--- src/rtl/fetch_stage.sv ---
// fetch_stage: RV32I instruction fetch with one outstanding request and IF/ID register
module fetch_stage #(
    parameter logic [31:0] RESET_PC  = 32'h0000_0000,
    parameter logic [31:0] NOP_INSTR = 32'h0000_0013
) (
    input  logic        clk,
    input  logic        rst,
    output logic        imem_req,
    output logic [31:0] imem_addr,
    input  logic        imem_rvalid,
    input  logic [31:0] imem_rdata,
    input  logic        stallF,
    input  logic        flushD,
    input  logic        br_taken,
    input  logic [31:0] br_target,
    output logic [31:0] AddrD,
    output logic [31:0] InstD,
    output logic        validD,
    output logic        fetch_busy
);
    typedef enum logic [2:0] {IDLE, ISSUE, WAIT, HOLD, DROP} state_e;

    state_e      state_q, state_d;
    logic [31:0] pc_q, pc_d;
    logic [31:0] hold_q, hold_d;
    logic [31:0] addr_q, addr_d;
    logic [31:0] inst_q, inst_d;
    logic        valid_q, valid_d;
    logic        deliver;
    logic [31:0] word;

    assign imem_req   = (state_q == ISSUE) && !br_taken;
    assign imem_addr  = pc_q;
    assign fetch_busy = (state_q == WAIT) || (state_q == DROP);
    assign AddrD      = addr_q;
    assign InstD      = inst_q;
    assign validD     = valid_q;

    // Fetch controller: next state, PC, hold buffer and delivery of a fetched word
    always_comb begin
        state_d = state_q;
        pc_d    = pc_q;
        hold_d  = hold_q;
        deliver = 1'b0;
        word    = hold_q;
        case (state_q)
            IDLE: begin
                state_d = ISSUE;
                if (br_taken) pc_d = br_target;
            end
            ISSUE: begin
                if (br_taken) pc_d = br_target;
                else state_d = WAIT;
            end
            WAIT: begin
                if (imem_rvalid) begin
                    if (br_taken) begin
                        pc_d    = br_target;
                        state_d = ISSUE;
                    end else if (stallF) begin
                        hold_d  = imem_rdata;
                        state_d = HOLD;
                    end else begin
                        deliver = 1'b1;
                        word    = imem_rdata;
                        pc_d    = pc_q + 32'd4;
                        state_d = ISSUE;
                    end
                end else if (br_taken) begin
                    pc_d    = br_target;
                    state_d = DROP;
                end
            end
            HOLD: begin
                if (br_taken) begin
                    pc_d    = br_target;
                    state_d = ISSUE;
                end else if (!stallF) begin
                    deliver = 1'b1;
                    pc_d    = pc_q + 32'd4;
                    state_d = ISSUE;
                end
            end
            DROP: begin
                if (br_taken) pc_d = br_target;
                if (imem_rvalid) state_d = ISSUE;
            end
            default: state_d = IDLE;
        endcase
    end

    // IF/ID register: flush beats stall, stall beats delivery, otherwise a bubble
    always_comb begin
        addr_d  = addr_q;
        inst_d  = NOP_INSTR;
        valid_d = 1'b0;
        if (!flushD && stallF) begin
            inst_d  = inst_q;
            valid_d = valid_q;
        end else if (!flushD && deliver) begin
            addr_d  = pc_q;
            inst_d  = word;
            valid_d = 1'b1;
        end
    end

    // State, PC, hold buffer and IF/ID registers with asynchronous active-low reset
    always_ff @(posedge clk or negedge rst) begin
        if (!rst) begin
            state_q <= IDLE;
            pc_q    <= RESET_PC;
            hold_q  <= '0;
            addr_q  <= '0;
            inst_q  <= NOP_INSTR;
            valid_q <= 1'b0;
        end else begin
            state_q <= state_d;
            pc_q    <= pc_d;
            hold_q  <= hold_d;
            addr_q  <= addr_d;
            inst_q  <= inst_d;
            valid_q <= valid_d;
        end
    end
endmodule

--- config.mk ---
export PLATFORM = ihp-sg13g2
export DESIGN_NAME = fetch_stage
export DESIGN_NICKNAME = d
export VERILOG_FILES = /design/src/rtl/fetch_stage.sv
export SDC_FILE = /design/constraint.sdc
export NUM_CORES = 1
export LEC_CHECK = 0
export ABC_AREA = 0
export BUFFER_PORTS_ARGS = -buffer_cell sg13g2_buf_2
export CAP_MARGIN = 20
export CELL_PAD_IN_SITES_DETAIL_PLACEMENT = 1
export CELL_PAD_IN_SITES_GLOBAL_PLACEMENT = 2
export CORE_MARGIN = 35
export CORE_UTILIZATION = 35
export DETAILED_ROUTE_END_ITERATION = 10
export GPL_TIMING_DRIVEN = 0
export MAX_ROUTING_LAYER = Metal4
export PLACE_DENSITY = 0.88
export SKIP_LAST_GASP = 1
export SLEW_MARGIN = 20
export SYNTH_ARGS = -nofsm -noshare
export SYNTH_HDL_FRONTEND = slang
export SYNTH_SLANG_ARGS = --single-unit
--- constraint.sdc ---
create_clock -name clk -period 2.24 [get_ports clk]
set_clock_uncertainty 0.15 [all_clocks]
set_input_delay 0.112 -clock clk [delete_from_list [all_inputs] [get_ports clk]]
set_output_delay 0.112 -clock clk [all_outputs]
set_load 0.005 [all_outputs]
---- Word level (Yosys, flattened, before mapping) ----
Index checks and enable logic that the tools add are counted.
storage, ports and cells
  register bits ........................... 132
  output and inout bits ................... 99
  word-level logic and storage cells ...... 53
operators by class
  add/sub/neg operators ................... 1
  equality and inequality tests ........... 8
  mux-type cells .......................... 24
  bitwise operators ....................... 2
  reductions and logical operators ........ 12
operator list
  cell                     count
  $mux W32                 9
  $pmux W32 S3             1
  $add A32 B3 Y32 const B  1
  $mux W3                  6
  $pmux W3 S5              1
  $reduce_and A4 Y1        2
  $eq A3 B2 Y1 const B     2
  $ne A3 B3 Y1 const B     2
  $mux W1                  4
  $mux W2                  2
  $ne A2 B2 Y1 const B     2
  $eq A3 B1 Y1 const B     1
  $eq A3 B3 Y1 const B     1
  $logic_and A1 B1 Y1      3
  $logic_not A3 Y1         1
  $reduce_bool A3 Y1       1
  $reduce_or A3 Y1         1
  $logic_not A1 Y1         2
  $not A1 Y1               2
  $pmux W1 S2              1
  $reduce_and A2 Y1        1
  $logic_or A1 B1 Y1       1

---- Longest topological paths before layout ----
Gate-level depths: netlist of run 1.
  depth after elaboration ................. 6
  mapped depth ............................ 10
  mapped depth without buffers ............ 5

---- Worst setup path after synthesis of run 1 ----
No wires, ideal clock.
  path type ............................... reg2reg
  start ................................... register pc_q[13] (netlist: imem_addr[13])
  end ..................................... register pc_q[24] (netlist: imem_addr[24])
  library setup time ...................... 126 ps
  arrival ................................. 1157 ps
  required time ........................... 1964 ps
  setup slack ............................. 808 ps
  cell stages (with the launch flop) ...... 8
  path buffers ............................ 2
  period minus slack after synthesis ...... 1432 ps
  path through ............................ dfrbpq_1 buf_16 and4_1 buf_8 nand4_1 nor4_2 a221oi_1 nor3_2
on the way
  cells in the longest elaborated chain, start to end .. 5
RTL lines
  element                 line    RTL
  start, declared         24      logic [31:0] pc_q, pc_d;
  start signal, assigned  118     pc_q <= pc_d;
  $add A32 B3 Y32 (*)     66, 80
  $mux W32 (*)            60, 78
  $mux W32 (*)            75      if (br_taken) begin
  $mux W32                56      if (imem_rvalid) begin
  $pmux W32 S3 (*)        46      case (state_q)
Every way passes the cells marked *; elsewhere a longest branch is shown, timed or not.
A chain may end at the register's enable or synchronous reset.

---- Worst setup path in the final report of run 1 ----
  start ................................... register state_q[2]
  end ..................................... register inst_q[16] (netlist: InstD[16])
on the way
  cells in the longest elaborated chain, start to end .. 4
  elaborated cells between the ends (all ways) .. 6
RTL lines
  element                 line  RTL
  start, declared         23    state_e state_q, state_d;
  start signal, assigned  117   state_q <= state_d;
  $eq A3 B2 Y1            46
  $pmux W1 S2             46
  $logic_and A1 B1 Y1     100   end else if (!flushD && deliver) begin
  $mux W32 (*)            100
  end signal, assigned    121   inst_q <= inst_d;
  end, declared           27    logic [31:0] inst_q, inst_d;
Marked as above.

==> reports/qor.log, run 1 <==
INFO  cts            worst_setup_hold_path_clk_slew=0.03ns
INFO  route          firstDrtPassIters=4
INFO  die            fp.dieArea=64,100um2
INFO  grt            antenna_found_initial=0
INFO  synth          ys.warnings.count=1
INFO  synth          synthCells=595
INFO  cts            clock-sinks=132
INFO  timing         report.final.hold_viol_count=0
INFO  timing         layout_min_cycle_time=2.07ns
INFO  setup_path     end_kind=flop
INFO  route          metal3RoutedLength=16,600um
INFO  min_path       hold_path.class=input port to async pin
INFO  timing         setup_viol_count_final=0
INFO  die            tapcells=0
INFO  route          dr_total_vias=5,876
INFO  die            io_pins=169
INFO  cts            cts.htree.levels=5
INFO  timing         worstMarginPinSlew=0.469ns
INFO  route          remaining_drc_errors=0
INFO  route          metal2_length=19,100um
INFO  cts            clockRootBuffer=buf_8
INFO  placed_design  hpwlAfterDp=27,300um
INFO  die            placeableCoreArea=32,500um2
INFO  timing         maxClockFrequency=0.483GHz
INFO  run_status     violations=fanout limit
INFO  placed_design  gp_congestion=0.709
INFO  timing         fin_crit_sh=0.924
INFO  route          wl_per_cell=39.1um
INFO  synth          netlist_top_cells_area=dfrbpq_1 55%, mux2_1 14%, a22oi_1 3.5%
INFO  pwr            power.density=530nW/um2
INFO  timing         drv_slew=0
INFO  placed_design  place.port_buffers=166
INFO  synth          synth_nets=665
INFO  synth          synth_common_cells=132 x dfrbpq_1, 90 x mux2_1, 46 x inv_1, 38 x a22oi_1, 32 x o21ai_1
INFO  grt            maximum_number_of_pins_on_one_net_before_global_route_repair=17
INFO  route          postRouteWirelength=36,600um
INFO  grt            grt_first_pass_wirelength=53,900um
INFO  synth          synth-simple-area-share=0.138
INFO  cts            insertion_delay=0.37ns
INFO  grt            first_global_vias=6,501
INFO  setup_path     timing.critical_path.arrival=2.18ns
INFO  timing         final.setup.tns=0ns
INFO  die            initial_utilization=0.361
INFO  cts            cts_inserted_buffers=49
INFO  synth          synth.mux.area_fraction=0.141
INFO  synth          ys.flop_type=dfrbpq_1
INFO  route          dr.first_iter.drc_count=276
INFO  cts            cts_tree=built
INFO  run_status     status=finished, violations left
INFO  synth          post_synth_num_cell_types=35
INFO  synth          mappedNetlistArea=11,700um2
INFO  pwr            power.static_leakage=1070nW
INFO  grt            grt_remaining_overflow=0
INFO  flow_run       drv.max_cap_violation_count=0
INFO  timing         worst_slack=0.170ns
INFO  route          drt-vias-per-instance=6.26
INFO  synth          synthesized_area_per_cell=19.7um2
INFO  layout         finish.net_count=1,006
INFO  synth          synth_compound_area_frac=0.0881
INFO  synth          synth.most_common_cell=dfrbpq_1
INFO  timing         tightest_slew_margin_relative_to_the_limit=0.813
INFO  synth          postSynthRegisterBits=132
INFO  synth          ys_seq_area_frac=0.551
INFO  synth          yosysTopAreaCell=dfrbpq_1
INFO  pwr            peakVddDrop=7.83mV
INFO  setup_path     critical_path_rt=2.35ns
INFO  die            number_of_standard_cell_rows_in_the_floorplan=47
INFO  die            fp.dieW=253um
INFO  route          detailroute.wirelength.metal4=953um
INFO  setup_path     worst-path-max-fanout=8
INFO  layout         post_route_cells_drive_above_1_share=0.273
INFO  setup_path     critical_path.startpoint_type=flop
INFO  die            floorplan.die.height=253um
INFO  synth          synth_comb_area_leader=multiplexers
INFO  placed_design  dpl_worst_slack=0.168ns
INFO  cts            clock_tree.buffer_depth=3
INFO  synth          yosys.area.top_type_share=0.551
INFO  layout         antennaDiodeCount=0
INFO  layout         fillers=2,072
INFO  grt            grt.total_usage=0.103
INFO  synth          xor_xnor_cell_area_share_of_the_yosys_netlist=0.0124
INFO  setup_path     setup.worst_path.class=flop to flop
INFO  timing         fanout_violations=1
INFO  route          route.antenna.remaining_nets=0
INFO  timing         rsz0062_at_grt=false
INFO  layout         layout-area-overhead-vs-synth=39.0%
==> through the flow <==
step	area [um2]	utilization	instances	total power, mW	hold slack, ns
6_report	16300	0.502	938	8.66	0.105
5_1_grt	16300	0.502	938	8.98	0.112
4_1_cts	16300	0.502	938	8.68	0.115
3_5_place_dp	13600	0.420	814	5.53	0.127
3_3_place_gp	13200	0.408	761	5.48	0.124
2_1_floorplan	11700	-	595	4.87	0.0576
==> cell usage in the layout, fill, tap and decap left out, types with 3 or more instances in the layout <==
master / netlist / layout
buf_2: 17 / 184
dfrbpq_1: 132 / 132
mux2_1: 90 / 90
dlygate4sd3_1: 0 / 71
buf_1: 18 / 70
inv_1: 46 / 50
buf_8: 7 / 40
a22oi_1: 38 / 38
o21ai_1: 32 / 32
nand2_1: 30 / 30
nor2_1: 24 / 24
nand3_1: 23 / 23
a21oi_1: 18 / 18
buf_16: 1 / 17
nand4_1: 14 / 14
nor3_1: 10 / 10
or2_1: 9 / 9
a221oi_1: 9 / 9
and3_1: 8 / 8
and2_1: 8 / 8
nor4_1: 8 / 8
nand2b_1: 7 / 7
nor2b_1: 6 / 6
buf_4: 5 / 5
xor2_1: 5 / 5
xnor2_1: 5 / 5
nor4_2: 4 / 4
and4_1: 4 / 4
or3_1: 3 / 3
a21o_1: 3 / 3
nand3b_1: 3 / 3
==> where the power goes <==
| group | switching [mW] | internal (mW) |
|---|---|---|
| sequential | 0.252 | 4.01 |
| clock | 0.922 | 2.12 |
| combinational | 0.576 | 0.772 |
| total | 1.75 | 6.90 |
==> final timing paths <==
| kind | start | slack [ns] | end | cells after the start |
|---|---|---|---|---|
| hold reg to reg | AddrD[4] | 0.13 | AddrD[4] | 2 |
| setup reg to reg | state_q[2] | 0.17 | InstD[16] | 10 |
| setup / recovery | state_q[2] | 0.17 | InstD[16] | 10 |
| max in group asynchronous | rst | 0.97 | InstD[7] | 6 |
| hold / removal | rst | 0.10 | state_q[1] | 3 |
| min in group clk | AddrD[4] | 0.13 | AddrD[4] | 2 |
==> timing repair <==
action,in CTS,in global routing
hold endpoints to repair,102,0
setup buffers,0,0
resized for setup,0,1
endpoints found under the setup margin,0,2
hold buffers,71,0
==> logic make-up after synthesis <==
logic type             Yosys count
XOR/XNOR                        10
buffers and inverters           94
flip-flops                     132
AO/OA/AOI/OAI                  100
multiplexers                    91
AND/OR/NAND/NOR                168
==> worst max-delay path: stages (launching register included) <==
cell,delay (ns)
dfrbpq_1,0.17
buf_4,0.07
buf_1,0.13
nand2b_1,0.11
buf_4,0.11
nor4_2,0.40
buf_8,0.19
buf_1,0.25
mux2_1,0.22
a22oi_1,0.09
inv_1,0.06
==> layout make-up <==
cell class,instances,area [um2],share of cell area
Buffer,48,568,0.0348
Clock buffer,49,1500,0.0922
Clock inverter,4,21.8,0.00133
Inverter,46,250,0.0153
Multi-Input combinational cell,369,4460,0.273
Sequential cell,132,6470,0.396
Timing Repair Buffer,290,3050,0.187
==> flip-flops by register name, indices dropped and copies added, names as in the netlist <==
signal	flops
validD	1
AddrD	32
state_q	3
InstD	32
hold_q	32
imem_addr	32
==> metal layers <==
layer,GRT usage,up-vias,part of all wire
Metal3,0.122,109,0.45
Metal1,-,2906,-
Metal5,-,-,0
Metal2,0.181,2861,0.52
Metal4,0.00112,0,0.026
Note: power is estimated with default switching activity, not from simulation.
==> run 2, diff against run 1 <==
==> constraint.sdc (replaced) <==
create_clock -name clk -period 2.24 [get_ports clk]
set_clock_uncertainty 0.15 [all_clocks]
set_input_delay 0.448 -clock clk [delete_from_list [all_inputs] [get_ports clk]]
set_output_delay 0.448 -clock clk [all_outputs]
set_load 0.005 [all_outputs]
==> run 2 against run 1 <==
  * The flow still finishes with violations (fanout limit)
  * Count of clock-buffer cells in the layout stayed put
  * Largest cell class unchanged
  * Cell count is 7.6% lower
  * Utilization is 3.6 points lower
  * First-iteration DRC count is 13% lower
  * Combinational power is 8% lower
  * Via count is 6.5% lower
  * Non-clock buffer count is 71 lower
  * Fmax is 2.3% lower
  * Routed wire length is 5.8% lower
  * Register-to-register slack better by 0.03 ns
  * Sequential share of layout area is 3.0 points higher
  * Largest power group unchanged
  * Critical path depth is 2 lower
==> reports/qor.log, run 2 (same netlist as run 1, synthesis figures left out) <==
INFO  run_status     status=finished, violations left [unchanged]
INFO  run_status     violations=fanout limit [unchanged]
INFO  route          drt-vias-per-instance=6.34 [was 6.26]
INFO  route          remaining_drc_errors=0 [unchanged]
INFO  setup_path     end_kind=primary output [was flop]
INFO  layout         layout-area-overhead-vs-synth=29.1% [was 39.0%]
INFO  cts            cts.htree.levels=5 [unchanged]
INFO  placed_design  place.port_buffers=166 [unchanged]
INFO  route          dr_total_vias=5,494 [was 5,876]
INFO  placed_design  placed_area=13,600um2 [unchanged]
INFO  route          metal3RoutedLength=16,300um [was 16,600 um]
INFO  grt            first_global_vias=6,082 [was 6,501]
INFO  pwr            seq_power_share=0.500 [was 0.493]
INFO  setup_path     worst-path-max-fanout=8 [unchanged]
INFO  setup_path     critical_path.startpoint_type=input port [was flop]
INFO  cts            cts_inserted_buffers=49 [unchanged]
INFO  cts            cts_tree=built [unchanged]
INFO  timing         setup_viol_count_final=0 [unchanged]
INFO  placed_design  place.detailed.instances=814 [unchanged]
INFO  pwr            power_frac_comb=0.145 [was 0.156]
INFO  placed_design  gp_congestion=0.709 [unchanged]
INFO  grt            maximum_number_of_pins_on_one_net_before_global_route_repair=17 [unchanged]
INFO  timing         worstMarginPinSlew=0.473ns [was 0.469 ns]
INFO  die            placeableCoreArea=32,500um2 [unchanged]
INFO  die            initial_utilization=0.361 [unchanged]
INFO  setup_path     slowest_delay=0.19ns [was 0.40 ns]
INFO  route          wl_per_cell=39.8um [was 39.1 um]
INFO  pwr            power.density=562nW/um2 [was 530 nW/um2]
INFO  grt            grt_first_pass_wirelength=50,300um [was 53,900 um]
INFO  die            io_pins=169 [unchanged]
INFO  pwr            p_clk_frac=0.355 [was 0.352]
INFO  layout         multiInputGateArea=4460um2 [unchanged]
INFO  setup_path     setup.worst_path.class=input port to primary output [was flop to flop]
INFO  setup_path     crit_chain=buf_4 > buf_1 > buf_1 > buf_2 > buf_1 > buf_2 > nor3_1 > buf_2 [was buf_4 > buf_1 > nand2b_1 > buf_4 > nor4_2 > buf_8 > buf_1 > mux2_1 > a22oi_1 > inv_1]
INFO  pwr            power.static_leakage=1120nW [was 1070 nW]
INFO  flow_run       drv.max_cap_violation_count=0 [unchanged]
INFO  grt            grt_remaining_overflow=0 [unchanged]
INFO  die            fp.dieW=253um [unchanged]
INFO  setup_path     critical_path_rt=1.64ns [was 2.35 ns]
INFO  layout         final_cell_mix=186 x buf_2, 132 x dfrbpq_1, 90 x mux2_1 [was 184 x buf_2, 132 x dfrbpq_1, 90 x mux2_1]
INFO  timing         fanout_violations=1 [unchanged]
INFO  layout         antennaDiodeCount=0 [unchanged]
INFO  timing         layout_min_cycle_time=2.12ns [was 2.07 ns]
INFO  layout         layout_commonest_cell=buf_2 [unchanged]
INFO  timing         maxClockFrequency=0.472GHz [was 0.483 GHz]
INFO  route          dr.first_iter.drc_count=241 [was 276]
INFO  cts            insertion_delay=0.37ns [about the same]
INFO  timing         rsz0062_at_grt=true [was false]
INFO  timing         report.final.hold_viol_count=0 [unchanged]
INFO  route          detailroute.wirelength.metal4=504um [was 953 um]
INFO  cts            clockRootBuffer=buf_8 [unchanged]
INFO  route          postRouteWirelength=34,500um [was 36,600 um]
INFO  min_path       hold_path.class=input port to flop [was input port to async pin]
INFO  layout         post-route-util=0.467 [was 0.502]
INFO  cts            worst_setup_hold_path_clk_slew=0.02ns [was 0.03 ns]
INFO  layout         finalInstanceArea=15,200um2 [was 16,300 um2]
INFO  cts            clock_tree.buffer_depth=3 [unchanged]
INFO  timing         final.setup.tns=0ns [unchanged]
INFO  layout         fillers=2,160 [was 2,072]
INFO  die            fp.dieArea=64,100um2 [unchanged]
INFO  setup_path     cp_slowest_cell=buf_1 [was nor4_2]
INFO  cts            clock-sinks=132 [unchanged]
INFO  timing         drv_slew=0 [unchanged]
INFO  setup_path     regToRegSetupSlack=0.20ns [was 0.17 ns]
INFO  route          firstDrtPassIters=4 [unchanged]
INFO  pwr            power.switching=1.69mW [was 1.75 mW]
INFO  timing         fin_crit_sh=0.945 [was 0.924]
INFO  layout         post_route_cells_drive_above_1_share=0.298 [was 0.273]
INFO  route          metal2_length=17,700um [was 19,100 um]
INFO  pwr            intPower=6.82mW [was 6.90 mW]
INFO  die            tapcells=0 [unchanged]
INFO  layout         layoutNonFillerInstCount=867 [was 938]
INFO  layout         finish.net_count=935 [was 1,006]
INFO  placed_design  hpwlAfterDp=27,300um [unchanged]
INFO  layout         register_area=6470um2 [unchanged]
INFO  timing         tightest_slew_margin_relative_to_the_limit=0.811 [was 0.813]
INFO  route          route.antenna.remaining_nets=0 [unchanged]
INFO  pwr            peakVddDrop=6.40mV [was 7.83 mV]
INFO  die            floorplan.die.height=253um [unchanged]
INFO  setup_path     timing.critical_path.arrival=1.52ns [was 2.18 ns]
INFO  grt            antenna_found_initial=0 [unchanged]
INFO  pwr            switching_share=0.199 [was 0.202]
INFO  die            number_of_standard_cell_rows_in_the_floorplan=47 [unchanged]
INFO  grt            grt.total_usage=0.0969 [was 0.103]
## run 2: final timing paths
kind                               from      endpoint  cells past startpoint
max                            br_taken      imem_req                      8
min                        br_target[7]  imem_addr[7]                      3
max reg2reg                  state_q[2]     InstD[20]                     10
min reg2reg                    AddrD[4]      AddrD[4]                      2
max in group asynchronous           rst     InstD[18]                      6
min in group asynchronous           rst    state_q[1]                      3
## run 2: worst max-delay path, delay by kind of cell
kind / cells / cell delay, ns
and+or+nand+nor: 1 / 0.07
buffers and inverters: 7 / 1.00
## run 2: final cells by class
| cell class | count | share of cell area |
|---|---|---|
| repair buffers | 219 | 0.125 |
| multi-input cells | 369 | 0.294 |
| flip-flops and latches | 132 | 0.426 |
| clock inverters | 4 | 0.00144 |
| inverters | 46 | 0.0165 |
| clock buffers | 49 | 0.0992 |
| plain buffers | 48 | 0.0374 |
## run 2: layer usage
metal,track usage,vias to the layer above,share of wire
Metal1,-,2765,-
Metal2,0.165,2654,0.51
Metal3,0.120,75,0.47
Metal4,0.000724,0,0.015
Metal5,-,-,0
## run 2: metrics by stage
step                      hold slack [ns]  setup slack, ns  total power, mW
after global placement              0.124           -0.312             5.48
after CTS                          0.0757           0.0221             8.58
after global routing               0.0668         -0.00755             8.85
final                              0.0914            0.122             8.52
after floorplan                     0.112            0.653             4.87
after detailed placement            0.127          -0.0561             5.53
## run 2: power by group through the flow
stage | combinational, mW | sequential, mW | clock [mW]
CTS | 1.27 | 4.26 | 3.05
global placement | 1.21 | 4.26 | 0
detailed placement | 1.26 | 4.28 | 0
floorplan | 0.656 | 4.22 | 0
finish | 1.24 | 4.25 | 3.02
global route | 1.37 | 4.30 | 3.17
## run 2: timing repair
| action | in CTS | in global routing |
|---|---|---|
| setup endpoints to repair | 1 | 2 |
| pin swaps | 0 | 0 |
| hold buffers | 0 | 0 |
| hold endpoints to repair | 0 | 0 |
| setup buffers | 0 | 0 |
| resized for setup | 1 | 2 |
==> run 3, diff against run 2 <==
CORE_UTILIZATION = 30   (was 35)
GPL_TIMING_DRIVEN = unset   (was 0)
PLACE_DENSITY = 0.78   (was 0.88)
==> run 3 against run 2 <==
  * The run still ends with fanout limit unresolved
  * Fmax increased by 24%
  * Sequential cell count unchanged
  * Routed wire length decreased by 8.6%
  * Cell area decreased by 2.5%
  * Critical path depth decreased by 1
  * Die area increased by 12%
  * Setup slack improved by 0.41 ns
  * Sequential power about the same
  * Non-clock buffer count decreased by 25
  * Hold slack improved by 0.024 ns
  * Global-route usage decreased by 1.8 points
  * Combinational power decreased by 9%
  * Largest cell class unchanged
==> reports/qor.log, run 3 (same netlist as run 1, synthesis figures left out) <==
INFO  layout         fillers=2,583 [was 2,160]
INFO  timing         rsz0062_at_grt=false [was true]
INFO  timing         maxClockFrequency=0.585GHz [was 0.472 GHz]
INFO  setup_path     critical_path.startpoint_type=flop [was input port]
INFO  cts            clock-sinks=132 [unchanged]
INFO  grt            grt_use_metal3=0.101 [was 0.120]
INFO  route          wl_per_cell=37.5um [was 39.8 um]
INFO  route          firstDrtPassIters=4 [unchanged]
INFO  timing         worst_hold_slack=0.115ns [was 0.0914 ns]
INFO  setup_path     rr_worst_depth=7 [was 10]
INFO  route          postRouteWirelength=31,500um [was 34,500 um]
INFO  cts            cts.htree.levels=5 [unchanged]
INFO  placed_design  hpwlAfterDp=25,400um [was 27,300 um]
INFO  layout         post_route_cells_drive_above_1_share=0.284 [was 0.298]
INFO  layout         antennaDiodeCount=0 [unchanged]
INFO  setup_path     worst-path-buf-inv=3 [was 7]
INFO  die            number_of_standard_cell_rows_in_the_floorplan=51 [was 47]
INFO  cts            cts_tree=built [unchanged]
INFO  die            io_pins=169 [unchanged]
INFO  layout         final_cell_mix=179 x buf_2, 132 x dfrbpq_1, 90 x mux2_1 [was 186 x buf_2, 132 x dfrbpq_1, 90 x mux2_1]
INFO  pwr            power.density=566nW/um2 [was 562 nW/um2]
INFO  setup_path     setup.worst_path.class=flop to flop [was input port to primary output]
INFO  layout         layout_commonest_cell=buf_2 [unchanged]
INFO  setup_path     timing.rr.start=state_q[1] [was state_q[2]]
INFO  layout         register_area=6470um2 [unchanged]
INFO  cts            insertion_delay=0.36ns [was 0.37 ns]
INFO  timing         drv_slew=0 [unchanged]
INFO  grt            grt_use_metal4=0 [was 0.000724]
INFO  cts            worst_setup_hold_path_clk_slew=0.02ns [about the same]
INFO  layout         post-route-util=0.388 [was 0.467]
INFO  cts            postCtsSetupRepairBufs=0 [unchanged]
INFO  run_status     violations=fanout limit [unchanged]
INFO  setup_path     crit_chain=nand2b_1 > nor4_2 > buf_2 > buf_1 > mux2_1 > a22oi_1 > inv_1 [was buf_4 > buf_1 > buf_1 > buf_2 > buf_1 > buf_2 > nor3_1 > buf_2]
INFO  setup_path     critical_path_rt=2.34ns [was 1.64 ns]
INFO  grt            maximum_number_of_pins_on_one_net_before_global_route_repair=17 [unchanged]
INFO  grt            grt.total_usage=0.0792 [was 0.0969]
INFO  die            tapcells=0 [unchanged]
INFO  route          drt-vias-per-instance=6.09 [was 6.34]
INFO  min_path       holdPathStages=3 [unchanged]
INFO  layout         multiInputGateArea=4460um2 [unchanged]
INFO  die            floorplan.die.height=268um [was 253 um]
INFO  layout         layout-area-overhead-vs-synth=25.9% [was 29.1%]
INFO  timing         fanout_violations=1 [unchanged]
INFO  die            initial_utilization=0.308 [was 0.361]
INFO  grt            antenna_found_initial=0 [unchanged]
INFO  timing         tightest_slew_margin_relative_to_the_limit=0.849 [was 0.811]
INFO  setup_path     end_kind=flop [was primary output]
INFO  pwr            report.power.total=8.38mW [was 8.52 mW]
INFO  route          dr_total_vias=5,131 [was 5,494]
INFO  setup_path     regToRegSetupSlack=0.53ns [was 0.20 ns]
INFO  setup_path     worst-path-max-fanout=8 [unchanged]
INFO  min_path       worst_hold_path.endpoint=imem_addr[3] [was imem_addr[7]]
INFO  grt            busiest_layer=Metal2 [unchanged]
INFO  pwr            peakVddDrop=6.78mV [was 6.40 mV]
INFO  route          dr.first_iter.drc_count=181 [was 241]
INFO  cts            clockRootBuffer=buf_8 [unchanged]
INFO  min_path       hold_path.class=input port to flop [unchanged]
INFO  layout         finish.net_count=910 [was 935]
INFO  route          remaining_drc_errors=0 [unchanged]
INFO  placed_design  dpl_worst_slack=0.384ns [was -0.0561 ns]
INFO  route          route.antenna.remaining_nets=0 [unchanged]
INFO  setup_path     timing.critical_path.arrival=1.81ns [was 1.52 ns]
INFO  setup_path     cp_slowest_cell=nand2b_1 [was buf_1]
INFO  setup_path     regToRegEndpoint=InstD[6] [was InstD[20]]
INFO  grt            grt_remaining_overflow=0 [unchanged]
INFO  cts            cts_inserted_buffers=49 [unchanged]
INFO  grt            metal2_usage=0.131 [was 0.165]
INFO  run_status     status=finished, violations left [unchanged]
INFO  timing         fin_crit_sh=0.763 [was 0.945]
INFO  die            placeableCoreArea=38,100um2 [was 32,500 um2]
INFO  grt            first_global_vias=5,864 [was 6,082]
INFO  timing         worstMarginPinSlew=0.378ns [was 0.473 ns]
INFO  timing         report.final.hold_viol_count=0 [unchanged]
INFO  placed_design  gp_congestion=0.692 [was 0.709]
INFO  cts            clock_tree.buffer_depth=3 [unchanged]
INFO  timing         setup_viol_count_final=0 [unchanged]
INFO  pwr            power.static_leakage=1490nW [was 1120 nW]
INFO  die            fp.dieW=268um [was 253 um]
INFO  placed_design  place.port_buffers=168 [was 166]
INFO  timing         worst_slack=0.530ns [was 0.122 ns]
INFO  die            fp.dieArea=71,700um2 [was 64,100 um2]
INFO  min_path       hp-start=br_target[3] [was br_target[7]]
INFO  timing         final.setup.tns=0ns [unchanged]
INFO  cts            cts_hold_repair.buffers=0 [unchanged]
INFO  cts            cts_resized=0 [was 1]
INFO  timing         layout_min_cycle_time=1.71ns [was 2.12 ns]
INFO  setup_path     slowest_delay=0.27ns [was 0.19 ns]
INFO  grt            grt_first_pass_wirelength=46,200um [was 50,300 um]
INFO  flow_run       drv.max_cap_violation_count=0 [unchanged]
INFO  setup_path     kind_of_cell_with_the_highest_combined_delay_on_the_critical_path=simple AND/OR/NAND/NOR gates [was buffers and inverters]
-- run 3: changes by cell type in the layout (fill, tap and decap cells not counted), sizes merged --
cell | before | now
buf | 316 | 291
-- run 3: area by class of cell --
class,instances,share of cell area
sequential,132,0.437
multi-input combinational,369,0.301
timing repair buffer,242,0.141
clock buffer,49,0.102
inverter,46,0.0169
clock inverter,4,0.00147
-- run 3: how the worst max path moves through the flow --
stage / startpoint / end / slack (ns) / depth (start not counted)
floorplan: stallF / InstD[10] / 0.65 / 6
global placement: stallF / imem_addr[21] / 0.41 / 7
detailed placement: imem_rvalid / AddrD[19] / 0.38 / 7
CTS: state_q[1] / fetch_busy / 0.49 / 3
global route: state_q[1] / fetch_busy / 0.42 / 3
finish: state_q[1] / InstD[6] / 0.53 / 7
-- run 3: worst register-to-register path, stage by stage, from the launching register on --
cell,delay (ns)
dfrbpq_1,0.25
nand2b_1,0.27
nor4_2,0.17
buf_2,0.17
buf_1,0.23
mux2_1,0.22
a22oi_1,0.11
inv_1,0.04
-- run 3: per-stage QoR --
| step | instance area, um2 | instances |
|---|---|---|
| 6_report | 14800 | 842 |
| 5_1_grt | 14800 | 842 |
| 4_1_cts | 14800 | 842 |
| 3_5_place_dp | 13300 | 789 |
| 3_3_place_gp | 13300 | 789 |
| 2_1_floorplan | 11700 | 595 |
-- run 3: layer usage --
metal / wire (um) / vias up
Metal1: - / 2708
Metal2: 16100 / 2387
Metal3: 15200 / 36
Metal4: 197 / 0
Metal5: 0 / -
-- run 3: power breakdown --
group / internal [mW] / switching [mW]
Combinational: 0.642 / 0.484
Clock: 2.12 / 0.858
Sequential: 4.01 / 0.259
